$ cat src/rtl/store_buffer_pkg.sv
// Shared types and widths for the store buffer: entry-state encoding, pointer
// width and the per-entry storage record.
package store_buffer_pkg;
  localparam int SB_DEPTH  = 8;
  localparam int SB_PTR_W  = $clog2(SB_DEPTH);
  localparam int SB_ADDR_W = 32;
  localparam int SB_TAG_W  = 32;

  typedef enum logic [1:0] {
    SB_FREE      = 2'd0,
    SB_PENDING   = 2'd1,
    SB_COMMITTED = 2'd2
  } sb_state_e;

  typedef struct packed {
    sb_state_e              st;
    logic [SB_ADDR_W-1:0]   addr;
    logic [SB_ADDR_W-1:0]   data;
    logic [SB_TAG_W-1:0]    tag;
  } sb_entry_t;
endpackage

$ cat src/rtl/sb_fwd_match.sv
// Store-to-load forwarding selector: among occupied entries with a matching
// address and an older tag, returns the data of the youngest one.
module sb_fwd_match
  import store_buffer_pkg::*;
#(
  parameter int DEPTH = SB_DEPTH,
  parameter int PTR_W = $clog2(DEPTH)
) (
  input  logic [DEPTH-1:0]                busy,
  input  logic [DEPTH-1:0][SB_ADDR_W-1:0] e_addr,
  input  logic [DEPTH-1:0][SB_ADDR_W-1:0] e_data,
  input  logic [DEPTH-1:0][SB_TAG_W-1:0]  e_tag,
  input  logic [PTR_W-1:0]                head_idx,
  input  logic [SB_ADDR_W-1:0]            fwd_addr,
  input  logic [SB_TAG_W-1:0]             fwd_inst_num,
  output logic                            fwd_hit,
  output logic [SB_ADDR_W-1:0]            fwd_data
);
  logic [DEPTH-1:0] match;
  logic [PTR_W-1:0] idx;

  for (genvar g = 0; g < DEPTH; g++) begin : g_cmp
    assign match[g] = busy[g] && (e_addr[g] == fwd_addr) && (e_tag[g] < fwd_inst_num);
  end

  // Walk oldest to youngest from head so the last hit seen is the youngest.
  always_comb begin
    fwd_hit  = |match;
    fwd_data = '0;
    idx      = head_idx;
    for (int k = 0; k < DEPTH; k++) begin
      idx = head_idx + k[PTR_W-1:0];
      if (match[idx]) fwd_data = e_data[idx];
    end
  end
endmodule

$ cat src/rtl/store_buffer.sv
// Circular store buffer: holds resolved stores until the ROB commits them,
// drains committed stores in order to data memory, and forwards to loads.
module store_buffer
  import store_buffer_pkg::*;
#(
  parameter int DEPTH = SB_DEPTH
) (
  input  logic                     clk,
  input  logic                     reset,
  input  logic                     exception,
  input  logic                     store_valid,
  input  logic [31:0]              store_address,
  input  logic [31:0]              store_data,
  input  logic [31:0]              store_inst_num,
  output logic                     store_ready,
  output logic                     memwrite,
  output logic [31:0]              out_store_address,
  output logic [31:0]              out_store_inst_num,
  input  logic                     commit_valid,
  input  logic [31:0]              commit_inst_num,
  output logic                     dmem_we,
  output logic [31:0]              dmem_addr,
  output logic [31:0]              dmem_wdata,
  input  logic                     dmem_ready,
  input  logic [31:0]              fwd_addr,
  input  logic [31:0]              fwd_inst_num,
  output logic                     fwd_hit,
  output logic [31:0]              fwd_data,
  output logic [$clog2(DEPTH):0]   count
);
  localparam int PTR_W = $clog2(DEPTH);

  sb_entry_t [DEPTH-1:0] ent;
  sb_state_e             st_nxt [DEPTH];
  logic [PTR_W:0]        head, tail, head_nxt, tail_nxt, n_comm;
  logic [PTR_W-1:0]      head_idx, tail_idx;
  logic                  full, acc, drain;

  logic [DEPTH-1:0]                busy;
  logic [DEPTH-1:0][SB_ADDR_W-1:0] e_addr, e_data;
  logic [DEPTH-1:0][SB_TAG_W-1:0]  e_tag;

  assign head_idx    = head[PTR_W-1:0];
  assign tail_idx    = tail[PTR_W-1:0];
  assign count       = tail - head;
  assign full        = count[PTR_W];
  assign store_ready = !full;
  assign acc         = store_valid && !full && !exception;
  assign dmem_we     = (ent[head_idx].st == SB_COMMITTED);
  assign dmem_addr   = ent[head_idx].addr;
  assign dmem_wdata  = ent[head_idx].data;
  assign drain       = dmem_we && dmem_ready;

  // Commit is applied before the flush so a same-cycle commit survives it.
  always_comb begin
    for (int i = 0; i < DEPTH; i++) st_nxt[i] = ent[i].st;
    for (int i = 0; i < DEPTH; i++)
      if (commit_valid && ent[i].st == SB_PENDING && ent[i].tag == commit_inst_num)
        st_nxt[i] = SB_COMMITTED;
    if (drain) st_nxt[head_idx] = SB_FREE;
    if (exception) begin
      for (int i = 0; i < DEPTH; i++)
        if (st_nxt[i] == SB_PENDING) st_nxt[i] = SB_FREE;
    end else if (acc) begin
      st_nxt[tail_idx] = SB_PENDING;
    end
    n_comm = '0;
    for (int i = 0; i < DEPTH; i++)
      if (st_nxt[i] == SB_COMMITTED) n_comm = n_comm + 1'b1;
    head_nxt = head + {{PTR_W{1'b0}}, drain};
    // Committed entries are always the oldest, so they sit contiguously at head.
    tail_nxt = exception ? head_nxt + n_comm : tail + {{PTR_W{1'b0}}, acc};
  end

  always_ff @(posedge clk or negedge reset) begin
    if (!reset) begin
      ent                <= '0;
      head               <= '0;
      tail               <= '0;
      memwrite           <= 1'b0;
      out_store_address  <= '0;
      out_store_inst_num <= '0;
    end else begin
      head     <= head_nxt;
      tail     <= tail_nxt;
      memwrite <= acc;
      for (int i = 0; i < DEPTH; i++) ent[i].st <= st_nxt[i];
      if (acc) begin
        ent[tail_idx].addr <= store_address;
        ent[tail_idx].data <= store_data;
        ent[tail_idx].tag  <= store_inst_num;
        out_store_address  <= store_address;
        out_store_inst_num <= store_inst_num;
      end
    end
  end

  always_comb begin
    for (int i = 0; i < DEPTH; i++) begin
      busy[i]   = (ent[i].st != SB_FREE);
      e_addr[i] = ent[i].addr;
      e_data[i] = ent[i].data;
      e_tag[i]  = ent[i].tag;
    end
  end

  sb_fwd_match #(.DEPTH(DEPTH), .PTR_W(PTR_W)) u_fwd (
    .busy         (busy),
    .e_addr       (e_addr),
    .e_data       (e_data),
    .e_tag        (e_tag),
    .head_idx     (head_idx),
    .fwd_addr     (fwd_addr),
    .fwd_inst_num (fwd_inst_num),
    .fwd_hit      (fwd_hit),
    .fwd_data     (fwd_data)
  );
endmodule

$ cat config.mk
export PLATFORM = ihp-sg13g2
export DESIGN_NAME = store_buffer
export DESIGN_NICKNAME = d
export VERILOG_FILES = /design/src/rtl/store_buffer_pkg.sv /design/src/rtl/sb_fwd_match.sv /design/src/rtl/store_buffer.sv
export SDC_FILE = /design/constraint.sdc
export NUM_CORES = 2
export LEC_CHECK = 0
export BUFFER_PORTS_ARGS = -buffer_cell sg13g2_buf_2
export CAP_MARGIN = 20
export CORE_MARGIN = 20
export CORE_UTILIZATION = 45
export CTS_CLUSTER_DIAMETER = 40
export CTS_CLUSTER_SIZE = 7
export DETAILED_ROUTE_END_ITERATION = 6
export GPL_TIMING_DRIVEN = 1
export PLACE_DENSITY = 0.7
export REMOVE_ABC_BUFFERS = 1
export SLEW_MARGIN = 20
export SYNTH_ARGS = -nofsm -noshare
export SYNTH_HDL_FRONTEND = slang
export SYNTH_SLANG_ARGS = --single-unit
$ cat constraint.sdc
create_clock -name clk -period 2.37 [get_ports clk]
set_input_delay 0.237 -clock clk [delete_from_list [all_inputs] [get_ports clk]]
set_output_delay 0.237 -clock clk [all_outputs]
set_load 0.05 [all_outputs]
==> impl_metrics.toml <==
[run_status]
status = "finished with violations"
violations = "fanout limit, setup timing"

[placement]
io_buffer_count = 365
dp_hpwl_um = 251500
place_inst = 7800
finalWeightedCongestion = 0.5879

[route]
drtPass1Iterations = 5
drt-initial-drc-count = 4086
drt-total-wl_um = 313700
ant_nets = 0
drc = 0
wl_metal3_um = 142800
via_per_inst = 6.643
wl_metal2_um = 146300
wl_metal4_um = 23640
dr_total_vias = 55160
routedWlPerCell_um = 37.78

[pwr]
power_density_mw_per_mm2 = 754.5
p_leak_nw = 7301
ir_worst_vdd_mv = 21.37

[clocking]
cts_tree = "built"
path_clk_slew_ps = 20
cts.sinks = 857
htree_num_levels = 5
cts_buffer_depth = 4
cts_root_buffer = "buf_16"
cts_made_buffers = 241
clk_latency_ps = 450

[sta]
fmax_mhz = 265.5
tns_ps = -45020
setup_slack_ps = -1397
hold_viol = 0
grt_setup_unrepaired = "yes"
skew_ps = 26.45
slew_violations = 0
post-route-period-util = 1.589
period_needed_ps = 3767
slew_headroom = 0.8384
worstMarginPinSlew_ps = 405.2
drv_fanout = 1
setup_viol = 37

[global_routing]
grt_pass1_wl_um = 449700
grt_start_max_net_pins = 17
use_metal2 = 0.3234
use_metal3 = 0.2306
first_global_vias = 55480
track_usage = 0.1395
antenna_found_initial = 1
grt-ovfl-total = 0
metal4_usage = 0.01279
busiest_layer = "Metal2"

[setup_path]
path_cells = "nand2b_1 -> a21oi_1 -> nor3_1 -> o21ai_1 -> buf_2 -> a221oi_1 -> o21ai_1 -> a21oi_1 -> nor2_2 -> buf_1 -> mux2_1 -> nand2_1 -> buf_1 -> and4_1 -> buf_8 -> buf_4 -> buf_2 -> a221oi_1 -> nor3_1 -> o21ai_1 -> a221oi_1 -> buf_4"
cp.required_ps = 2130
endpoint_kind = "output pin"
crit_fanout = 7
r2r_slack_ps = -630
crit_path_start_kind = "register"
cp_top_family = "compound AO/OA/AOI/OAI gates"
r2r_end = "tail[2]"
slowest_delay_ps = 340
r2r.worst_path.cells = 20
arrival_ps = 3530
cp_slowest_cell = "a221oi_1"
cp.buffers_inverters = 7
regToRegStartpoint = "e_tag[75]"
critical_path_class = "register to output pin"

[floorplanning]
die_h_um = 530.2
die-area_mm2 = 0.2811
ioPinCount = 366
n_tap_cell = 0
row_count = 128
core_area_mm2 = 0.2369
die_w_um = 530.2
initial_core_util = 0.4564

[synthesis]
yosys_register_bits = 857
synth.most_common_cell = "mux2_1"
synth_commonest_cells = "mux2_1 (1544), dfrbpq_1 (857), buf_1 (465)"
yosys.area_share.simple = 0.1079
synth_ff_type = "dfrbpq_1"
syn_area_mm2 = 0.1081
yosys.area_share.xor_xnor = 0.07948
yosys_warnings = 1
ys_seq_area_frac = 0.3883
synth.area.mux_share = 0.2845
synth_area_per_cell_um2 = 18.28
yosys.area.top_type_share = 0.3883
synth.largest_area_cell = "dfrbpq_1"
synth.distinct_cells = 39
synth_comb_area_leader = "multiplexers"
synth_compound_area_frac = 0.05978
synthCells = 5915
synthTopCellsByArea = "dfrbpq_1 (39%), mux2_1 (26%), xnor2_1 (5.1%)"

[layout]
drive_gt1_frac = 0.1759
area_delta_synth_final_pct = 29.77
fin_cells = 8304
n_antenna_cell = 0
final_util = 0.5923
fin_nets = 8367

[worst_hold_path]
hold_end = "tail[2]"
hp-start = "exception"
worstHoldPathCells = 4
hp-class = "primary input to register"

[run]
maxCapViolCount = 0
[power by group]
part | total, mW | internal (mW) | switching, mW
Combinational | 49.4 | 24.5 | 24.9
Clock | 23.8 | 17.3 | 6.56
Sequential | 32.6 | 29.2 | 3.41
[final cells by class]
cell class                      instances  area [um^2]
Inverter                              145        827.4
Clock buffer                          298        12690
Sequential cell                       857        42000
Multi-Input combinational cell       4138        57840
Fill cell                           11670        96580
Clock inverter                         80        620.5
Timing Repair Buffer                 2786        26330
[logic make-up (layout without fill, tap and decap cells)]
| kind of cell | count (synthesis) | in the layout |
|---|---|---|
| buffers and inverters | 920 | 3309 |
| DFF | 857 | 857 |
| AOI/OAI and AO/OA | 633 | 633 |
| xor gates and xnor gates | 592 | 592 |
| muxes | 1616 | 1616 |
| and+or+nand+nor | 1297 | 1297 |
[per-layer routing]
layer / up-vias / part of all wire
Metal5: - / 0.0032
Metal4: 80 / 0.075
Metal3: 2662 / 0.46
Metal2: 26400 / 0.47
Metal1: 26030 / -
[tightest hold or removal path: cells and delay by family]
| family | cells | cell delay (ps) |
|---|---|---|
| buffers and inverters | 2 | 190 |
| AO/OA/AOI/OAI | 2 | 160 |
[flip-flops by register name, summed over array words and instances (netlist names)]
register and cells:
e_addr 256, e_data 256, memwrite 1, head 4
e_tag 256, tail 4, ent 16, out_store_inst_num 32
out_store_address 32
[how the worst max path moves through the flow]
stage                     cells past startpoint  slack (ps)            to        startpoint
final                                        22       -1400  fwd_data[20]         e_tag[32]
after global routing                         22       -1800  fwd_data[25]       e_addr[125]
after CTS                                    21       -1560  fwd_data[25]       e_addr[110]
after detailed placement                     22       -1370  fwd_data[25]      fwd_addr[25]
after global placement                       21       -1320  fwd_data[25]  fwd_inst_num[23]
after floorplan                              15       -9410       tail[2]           head[1]
[metrics by stage]
stage / power [mW] / cell area [um^2] / worst slack [ps] / hold slack [ps]
6_report: 105.9 / 140300 / -1397 / 202.5
5_1_grt: 109.8 / 140300 / -1805 / 112.2
4_1_cts: 104.2 / 139200 / -1562 / 1.103
3_5_place_dp: 78.96 / 122900 / -1372 / 309.0
3_3_place_gp: 77.86 / 122900 / -1321 / 307.6
2_1_floorplan: 60.97 / 100300 / -9413 / 290.1
[cell usage in the layout (no fill, tap or decap), drive strengths merged, types with 171 or more instances in the layout]
cell and count:
mux2 1544, buf 2988, o21ai 270, dfrbpq 857
nor2 277, xor2 212, inv 225, a21oi 171
nand2 203, xnor2 380
[timing repair]
item,4_1_cts,5_1_grt
hold buffers,92,4
gates resized for setup,244,165
endpoints found under the hold margin,280,25
setup buffers,20,14
pin swaps,59,61
endpoints found under the setup margin,133,219
Note: power is estimated with default switching activity, not from simulation.
